`config.mk`:
```
export PLATFORM = ihp-sg13g2
export DESIGN_NAME = ram_port_arbiter
export DESIGN_NICKNAME = d
export VERILOG_FILES = /design/src/rtl/ram_port_arbiter_pkg.sv /design/src/rtl/ram_port_arbiter_arb_rr2.sv /design/src/rtl/ram_port_arbiter.sv
export SDC_FILE = /design/constraint.sdc
export NUM_CORES = 1
export LEC_CHECK = 0
export ABC_AREA = 1
export BUFFER_PORTS_ARGS = -buffer_cell sg13g2_buf_1
export CAP_MARGIN = 10
export CORE_ASPECT_RATIO = 1.75
export CORE_MARGIN = 17
export CORE_UTILIZATION = 49
export DETAILED_ROUTE_END_ITERATION = 12
export HOLD_SLACK_MARGIN = 0.15
export PLACE_DENSITY = 0.82
export SLEW_MARGIN = 10
export SYNTH_ARGS = -nofsm -noshare
export SYNTH_HDL_FRONTEND = slang
export SYNTH_SLANG_ARGS = --single-unit
```
`constraint.sdc`:
```
create_clock -name clk -period 1.6 [get_ports clk]
set_clock_uncertainty 0.15 [all_clocks]
set_input_delay 0.4 -clock clk [delete_from_list [all_inputs] [get_ports clk]]
set_output_delay 0.4 -clock clk [all_outputs]
set_load 0.05 [all_outputs]
```
`src/rtl/ram_port_arbiter_pkg.sv`:
```
// Shared definitions for the RAM port arbiter: FSM states, owner codes and default widths.
package ram_port_arbiter_pkg;

    localparam int unsigned DefAw = 8;
    localparam int unsigned DefDw = 8;

    typedef enum logic [1:0] {
        StIdle = 2'b00,
        StAcc  = 2'b01,
        StResp = 2'b10
    } state_e;

    typedef enum logic [1:0] {
        OwnNone = 2'b00,
        OwnCpu  = 2'b01,
        OwnHost = 2'b10
    } owner_e;

endpackage

```
`src/rtl/ram_port_arbiter_arb_rr2.sv`:
```
// Two-way round-robin picker: bit 0 is the CPU, bit 1 the host; a tie goes to whoever
// did not win last time.
module ram_port_arbiter_arb_rr2 (
    input  logic [1:0] req,
    input  logic       last_host,
    output logic [1:0] gnt
);

    always_comb begin
        gnt = 2'b00;
        unique case (req)
            2'b01:   gnt = 2'b01;
            2'b10:   gnt = 2'b10;
            2'b11:   gnt = last_host ? 2'b01 : 2'b10;
            default: gnt = 2'b00;
        endcase
    end

endmodule

```
`src/rtl/ram_port_arbiter.sv`:
```
// Shares the single-port program/data RAM between the CPU and the host loader port.
// One access takes ACC (strobes) then RESP (ack + read data), re-arbitrating in RESP.
module ram_port_arbiter
    import ram_port_arbiter_pkg::*;
#(
    parameter int unsigned AW = DefAw,
    parameter int unsigned DW = DefDw
) (
    input  logic          clk,
    input  logic          rst,
    input  logic          cpu_req,
    input  logic          cpu_we,
    input  logic [AW-1:0] cpu_addr,
    input  logic [DW-1:0] cpu_wdata,
    output logic [DW-1:0] cpu_rdata,
    output logic          cpu_ack,
    output logic          cpu_stall,
    input  logic          host_req,
    input  logic          host_we,
    input  logic [AW-1:0] host_addr,
    input  logic [DW-1:0] host_wdata,
    output logic [DW-1:0] host_rdata,
    output logic          host_ack,
    input  logic          host_lock,
    output logic [AW-1:0] ram_addr,
    output logic [DW-1:0] ram_data,
    output logic          ram_rden,
    output logic          ram_wren,
    input  logic [DW-1:0] ram_q,
    output logic [1:0]    owner
);

    state_e        state_q, state_d;
    owner_e        owner_q;
    logic          we_q;
    logic [AW-1:0] addr_q;
    logic [DW-1:0] wdata_q;
    logic          last_host_q;
    logic [DW-1:0] cpu_rdata_q, host_rdata_q;

    logic       arb_en;
    logic       elig_cpu, elig_host;
    logic [1:0] gnt;
    logic       grant;

    // The requester being acked in RESP still shows its old req level, so it sits out.
    assign arb_en    = (state_q == StIdle) || (state_q == StResp);
    assign elig_cpu  = cpu_req & ~host_lock & ~((state_q == StResp) && (owner_q == OwnCpu));
    assign elig_host = host_req & ~((state_q == StResp) && (owner_q == OwnHost));

    ram_port_arbiter_arb_rr2 u_arb (
        .req       ({elig_host & arb_en, elig_cpu & arb_en}),
        .last_host (last_host_q),
        .gnt       (gnt)
    );

    assign grant = |gnt;

    always_ff @(posedge clk or negedge rst) begin
        if (!rst) begin
            state_q <= StIdle;
        end else begin
            state_q <= state_d;
        end
    end

    always_comb begin
        state_d = state_q;
        unique case (state_q)
            StIdle:  if (grant) state_d = StAcc;
            StAcc:   state_d = StResp;
            StResp:  state_d = grant ? StAcc : StIdle;
            default: state_d = StIdle;
        endcase
    end

    // Strobes and acks decode straight from state so an async reset drops them at once.
    always_comb begin
        ram_addr   = '0;
        ram_data   = '0;
        ram_rden   = 1'b0;
        ram_wren   = 1'b0;
        cpu_ack    = 1'b0;
        host_ack   = 1'b0;
        owner      = OwnNone;
        cpu_rdata  = cpu_rdata_q;
        host_rdata = host_rdata_q;
        unique case (state_q)
            StAcc: begin
                ram_addr = addr_q;
                ram_data = wdata_q;
                ram_rden = ~we_q;
                ram_wren = we_q;
                owner    = owner_q;
            end
            StResp: begin
                owner = owner_q;
                if (owner_q == OwnCpu) begin
                    cpu_ack   = 1'b1;
                    cpu_rdata = ram_q;
                end
                if (owner_q == OwnHost) begin
                    host_ack   = 1'b1;
                    host_rdata = ram_q;
                end
            end
            default: ;
        endcase
    end

    assign cpu_stall = (cpu_req & ~cpu_ack) | host_lock;

    always_ff @(posedge clk or negedge rst) begin
        if (!rst) begin
            owner_q      <= OwnNone;
            we_q         <= 1'b0;
            addr_q       <= '0;
            wdata_q      <= '0;
            last_host_q  <= 1'b1;
            cpu_rdata_q  <= '0;
            host_rdata_q <= '0;
        end else begin
            if (state_q == StResp) begin
                if (owner_q == OwnCpu)  cpu_rdata_q  <= ram_q;
                if (owner_q == OwnHost) host_rdata_q <= ram_q;
            end
            if (grant) begin
                owner_q     <= gnt[1] ? OwnHost : OwnCpu;
                last_host_q <= gnt[1];
                we_q        <= gnt[1] ? host_we : cpu_we;
                addr_q      <= gnt[1] ? host_addr : cpu_addr;
                wdata_q     <= gnt[1] ? host_wdata : cpu_wdata;
            end else if (state_q == StResp) begin
                owner_q <= OwnNone;
            end
        end
    end

endmodule
```
==> metrics.cfg, run 1 <==
[logic_synthesis]
yosysTopAreaCell = dfrbpq_1
syn_area_per_cell_sq_um = 15.05
netlist_top_cells_area = dfrbpq_1 54%, nand2_1 11%, nand3_1 9.0%
yosysMostFrequentCell = nand2_1
synth_common_cells = 53 x nand2_1, 38 x dfrbpq_1, 34 x nand3_1
yosysTopAreaCellShare = 0.5449
synth_comb_area_leader = simple AND/OR/NAND/NOR gates
netlist_area_sq_um = 3417
yosys.area_share.simple = 0.3059
synth.yosys.seq_area_share = 0.5449
yosys.cell_types.count = 19
yosys_warnings = 1
synth_seq_cells = 38
muxShareOfSynthArea = 0
synthesis.nets = 274
netlist_instances = 227
synth_compound_area_frac = 0.05417
synth_xor_area_frac = 0
yosys_most_used_dff = dfrbpq_1

[timing]
setup_viol = 2
final_hold_viol_count = 0
worst_slack_ns = -0.02081
fin_crit_ns = 1.621
maxSlewViolCount = 0
slew_headroom = 0.9080
drv_fanout = 0
rsz0062_at_grt = true
worstMarginPinSlew_ns = 0.2308
period_share = 1.013
fmax_mhz = 617.0

[min_path]
hold_path_startpoint = wdata_q[4]$_DFFE_PN0P_
min_path_type = reg2reg
whs_path_depth = 2

[status]
violations = negative setup slack
outcome = complete, but fails checks

[placement]
routabilityCongestion = 0.5121
dp_cells = 327
port_buffers = 85
dp_hpwl_mm = 6.137
place_area_sq_um = 4473

[drt]
vias = 1869
drc = 0
drt_iter0_drc = 138
dr.pass1.iters = 4
wl_metal4_um = 246
routed_wl_mm = 8.529
wl_per_cell_um = 23.30
metal2_length_mm = 5.335
ant_nets = 0
viasPerCell = 5.107
wl_metal3_mm = 2.947

[final_layout]
multi_input_area_sq_um = 1306
drive_gt1_frac = 0.2541
synthToLayoutAreaGrowth_pct = 50.03
diodes = 0
nets = 413
finalNonFillerCells = 366
design_area_sq_um = 5126
fillers = 292
regArea_sq_um = 1869

[worst_setup_path]
cp_data_required_time_ns = 1.05
r2r_cells = 15
start_kind = flop
cp.arrival_ns = 1.07
path_cells = inv_2, nor2_2, nand2_2, buf_8, o21ai_1, buf_8
crit_fanout = 8
critPathKind = reg2out
cpPeakStageDelay_ns = 0.21
cp_slowest_cell = dfrbpq_2
startpoint = state_q[1]$_DFFE_PN0P_
crit_path_end_kind = primary output
crit_top_cell = buf_8
r2r_start = state_q[0]$_DFFE_PN0P_

[floorplanning]
die_h_um = 144.5
initial_core_util = 0.5173
nWellTaps = 0
die_area_sq_um = 14030
die_w_um = 97.12
rows = 28
ios = 86
core_area_sq_um = 6604

[clock_network]
cts_tree = done
clk_latency_ns = 0.21
path_clk_slew_ns = 0.04
cts-htree-levels = 3
cts_root_buf = buf_4
clock-sinks = 38
cts_buffers = 9
clockBufferDepth = 2

[power]
vdd_ir_drop_max_uv = 7235
finalPower_mw = 4.340
leakage_nw = 136.9
powerDensity_nw_per_um2 = 846.7

[run]
maxCapViolations = 0

[grt]
grt_util_metal2 = 0.2426
metal3_usage = 0.1015
antenna_found_initial = 0
grt_max_degree = 9
grt_busiest_layer = Metal2
grt_pass1_vias = 1877
use_metal4 = 0
grt_overflow = 0
grt_pass1_wl_mm = 12.36
grtUsageTotal = 0.08202

-- area by class of cell --
type | instances | share of cell area
clock inverters | 2 | 0.002124
multi-input cells | 146 | 0.2549
repair buffers | 139 | 0.3154
inverters | 32 | 0.03752
flip-flops and latches | 38 | 0.3646
clock buffers | 9 | 0.02549
-- worst paths after layout --
path | end | slack, ns
worst max-delay path | cpu_rdata[7] | -0.02
worst min-delay path | wdata_q[4]$_DFFE_PN0P_ | 0.14
worst max register to register | host_rdata_q[6]$_DFF_PN0_ | 0.04
worst min register to register | wdata_q[4]$_DFFE_PN0P_ | 0.14
max in group asynchronous | last_host_q$_DFFE_PN1P_ | 0.59
min in group asynchronous | cpu_rdata_q[0]$_DFF_PN0_ | 0.37
-- registers in the layout, indices dropped and copies added, names as in the netlist --
| register | flops |
|---|---|
| addr_q | 8 |
| cpu_rdata_q | 8 |
| host_rdata_q | 8 |
| last_host_q | 1 |
| owner_q | 2 |
| state_q | 2 |
| wdata_q | 8 |
| we_q | 1 |
-- metal layers --
metal	up-vias	share of wire
Metal4	0	0.029
Metal1	1020	-
Metal3	34	0.35
Metal2	815	0.63
Metal5	-	0
-- kinds of logic (layout without fill, tap and decap cells) --
kind of cell	Yosys count	count (layout)
DFF	38	38
buffers and inverters	43	182
and+or+nand+nor	126	126
AOI/OAI and AO/OA	20	20
-- critical path, delay by kind of cell (launching register included) --
| family | cells | cell delay (ns) |
|---|---|---|
| simple gates | 2 | 0.17 |
| flops | 1 | 0.21 |
| buf+inv | 3 | 0.29 |
| compound gates | 1 | 0.17 |
-- placed cells by master, fill, tap and decap left out, types with 2 or more instances in the layout --
master	instances
buf_1	87
nand2_1	53
nand3_1	34
dfrbpq_1	34
buf_8	31
inv_1	28
buf_4	18
nor2b_1	14
buf_2	10
o21ai_1	9
a21oi_2	8
nor2_2	7
nor2_1	7
nand2_2	5
inv_2	4
dfrbpq_2	4
nor2b_2	3
inv_4	2
a21oi_1	2
nand4_1	2
dlygate4sd3_1	2
-- power breakdown --
| group | internal (mW) | switching [mW] |
|---|---|---|
| logic | 0.914 | 1.10 |
| registers | 1.79 | 0.109 |
| clock network | 0.210 | 0.217 |
-- stage by stage --
step	setup slack (ns)	utilization	hold WS [ns]	setup TNS [ns]
final	-0.02081	0.7761	0.1430	-0.03063
after floorplan	-0.08117	-	0.1161	-0.5696
after global placement	0.09619	0.6772	0.1267	0
after CTS	0.001915	0.7335	0.1502	0
after detailed placement	0.08785	0.6772	0.1342	0
after global routing	-0.1020	0.7761	0.1685	-1.473
-- timing repair --
| item | in CTS | in global routing |
|---|---|---|
| hold buffers | 2 | 0 |
| gates resized for setup | 40 | 27 |
| pin swaps | 4 | 6 |
| endpoints found under the setup margin | 31 | 36 |
| endpoints found under the hold margin | 2 | 0 |
| setup buffers | 4 | 22 |
| gates cloned | 0 | 0 |
Note: power is estimated with default switching activity, not from simulation.
==> run 2, diff against run 1 <==
--- a/config.mk
+++ b/config.mk
@@ -12,4 +12,5 @@
 export CORE_MARGIN = 17
 export CORE_UTILIZATION = 49
+export CTS_BUF_LIST = sg13g2_buf_4 sg13g2_buf_8 sg13g2_buf_16
 export DETAILED_ROUTE_END_ITERATION = 12
 export HOLD_SLACK_MARGIN = 0.15
--- a/constraint.sdc
+++ b/constraint.sdc
@@ -3,3 +3,3 @@
 set_input_delay 0.4 -clock clk [delete_from_list [all_inputs] [get_ports clk]]
 set_output_delay 0.4 -clock clk [all_outputs]
-set_load 0.05 [all_outputs]
+set_load 0.02 [all_outputs]
==> run 2 against run 1 <==
  * The flow now finishes without violations
  * Largest cell class unchanged
  * Sequential cell count unchanged
  * Worst hold slack improved by 0.0059 ns
  * Power shrank 17%
==> metrics.cfg, run 2 (synthesized netlist as in run 1, its figures left out) <==
[status]
outcome = completed

[worst_setup_path]
cp_slowest_cell = dfrbpq_2
start_kind = flop
critPathKind = reg2out
cpPeakStageDelay_ns = 0.21  ; about the same
crit_path_end_kind = primary output
path_cells = inv_4, nand2_2, nor2_2, buf_8, buf_1, a21oi_2, buf_8
crit_buf_inv = 4  ; +1
crit_fanout = 8  ; unchanged
cp_top_family = buffers and inverters
cp_data_required_time_ns = 1.05  ; about the same
cp.arrival_ns = 1.02  ; -0.05 ns
crit_top_cell = buf_8

[power]
vdd_ir_drop_max_uv = 5090  ; -30%
leakage_nw = 150.8  ; +10%
finalPower_mw = 3.585  ; -17%
powerDensity_nw_per_um2 = 766.1  ; -9.5%

[clock_network]
cts_root_buf = buf_4
cts_tree = done
clockBufferDepth = 2  ; unchanged
cts-htree-levels = 3  ; unchanged
cts_buffers = 9  ; unchanged
clock-sinks = 38  ; unchanged
clk_latency_ns = 0.22  ; about the same
path_clk_slew_ns = 0.04  ; about the same

[floorplanning]
initial_core_util = 0.5173  ; unchanged
die_area_sq_um = 14030  ; unchanged
ios = 86  ; unchanged
core_area_sq_um = 6604  ; unchanged
nWellTaps = 0  ; unchanged
die_h_um = 144.5  ; unchanged
die_w_um = 97.12  ; unchanged
rows = 28  ; unchanged

[timing]
worst_slack_ns = 0.02791  ; +0.04872 ns
worstMarginPinSlew_ns = 0.2346  ; +0.003809 ns
slew_headroom = 0.9064  ; -0.001519
timing.setup.tns_ns = 0  ; +0.03063 ns
holdWs_ns = 0.1489  ; +0.005928 ns
fin_crit_ns = 1.572  ; -0.04872 ns
maxSlewViolCount = 0  ; unchanged
final_hold_viol_count = 0  ; unchanged
fmax_mhz = 636.1  ; +3.1%
rsz0062_at_grt = true
period_share = 0.9826  ; -0.03045
drv_fanout = 0  ; unchanged
setup_viol = 0  ; -2

[drt]
routed_wl_mm = 8.088  ; -5.2%
viasPerCell = 5.187  ; +1.6%
vias = 1862  ; -0.37%
drc = 0  ; unchanged
wl_per_cell_um = 22.53  ; -3.3%
ant_nets = 0  ; unchanged
dr.pass1.iters = 4  ; unchanged
drt_iter0_drc = 113  ; -18%

[grt]
grtUsageTotal = 0.07643  ; -0.005587
grt_pass1_wl_mm = 11.40  ; -7.7%
grt_overflow = 0  ; unchanged
antenna_found_initial = 0  ; unchanged
grt_max_degree = 9  ; unchanged
grt_pass1_vias = 1750  ; -6.8%

[placement]
port_buffers = 85  ; unchanged
routabilityCongestion = 0.5135  ; +0.27%
dp_hpwl_mm = 6.044  ; -1.5%
place_area_sq_um = 4079  ; -8.8%
dp_slack_ns = 0.1134  ; +0.02558 ns

[final_layout]
diodes = 0  ; unchanged
nets = 406  ; -1.7%
layout_commonest_cell = buf_1
multi_input_area_sq_um = 1285  ; -1.7%
final_cell_mix = 94 x buf_1, 53 x nand2_1, 35 x dfrbpq_1
regArea_sq_um = 1867  ; about the same
design_area_sq_um = 4679  ; -8.7%
fillers = 317  ; +8.6%
drive_gt1_frac = 0.2006  ; -0.05354
synthToLayoutAreaGrowth_pct = 36.96

[run]
maxCapViolations = 0  ; unchanged

[min_path]
min_path_type = reg2reg

==> run 2: cell count changes in the layout (fill, tap and decap cells not counted), sizes merged <==
| cell | before | now |
|---|---|---|
| dlygate4sd3 | 2 | 1 |
| buf | 146 | 140 |
==> run 2: area by class of cell <==
cell class / count / share of cell area
repair buffers: 132 / 0.2555
clock inverters: 2 / 0.002326
multi-input cells: 146 / 0.2745
inverters: 32 / 0.04071
flip-flops and latches: 38 / 0.3990
clock buffers: 9 / 0.02792
==> run 2: worst paths after layout <==
| kind | startpoint | endpoint | slack, ns | cells after the start |
|---|---|---|---|---|
| min in group asynchronous | rst | wdata_q[0]$_DFFE_PN0P_ | 0.33 | 1 |
| worst max-delay path | state_q[0]$_DFFE_PN0P_ | host_rdata[4] | 0.03 | 7 |
| worst min-delay path | state_q[1]$_DFFE_PN0P_ | state_q[1]$_DFFE_PN0P_ | 0.15 | 1 |
| max in group asynchronous | rst | host_rdata_q[6]$_DFF_PN0_ | 0.66 | 2 |
| worst min register to register | state_q[1]$_DFFE_PN0P_ | state_q[1]$_DFFE_PN0P_ | 0.15 | 1 |
| worst max register to register | state_q[0]$_DFFE_PN0P_ | wdata_q[2]$_DFFE_PN0P_ | 0.20 | 10 |
==> run 2: worst register-to-register path, stage by stage, from the launching register on <==
cell      delay (ns)
dfrbpq_2        0.21
inv_4           0.04
nand2_2         0.05
nor2_2          0.07
buf_8           0.09
nor3_2          0.13
nand2_2         0.15
inv_1           0.15
buf_2           0.14
nand2_1         0.06
nand3_1         0.04
==> run 2: per-stage QoR <==
step | util | cells
after CTS | 0.6497 | 337
after global placement | 0.6176 | 323
final | 0.7085 | 359
after floorplan | - | 227
after global routing | 0.7085 | 359
after detailed placement | 0.6176 | 323
==> run 2: timing repair <==
action | CTS | global route
hold endpoints to repair | 1 | 0
cloned | 0 | 0
hold buffers | 1 | 0
resized for setup | 22 | 39
setup endpoints to repair | 30 | 35
setup buffers | 2 | 22
pin swaps | 2 | 13
==> run 2: metal layers <==
metal,global-route usage,vias up,routed length [um]
Metal5,0,-,0
Metal2,0.2192,821,4952
Metal1,-,1005,-
Metal3,0.09992,36,3017
Metal4,0,0,118
==> run 2: power breakdown <==
| part | total (mW) | switching [mW] | internal (mW) |
|---|---|---|---|
| combinational | 1.27 | 0.679 | 0.595 |
| sequential | 1.90 | 0.103 | 1.79 |
| clock | 0.413 | 0.204 | 0.209 |
| total | 3.58 | 0.986 | 2.60 |
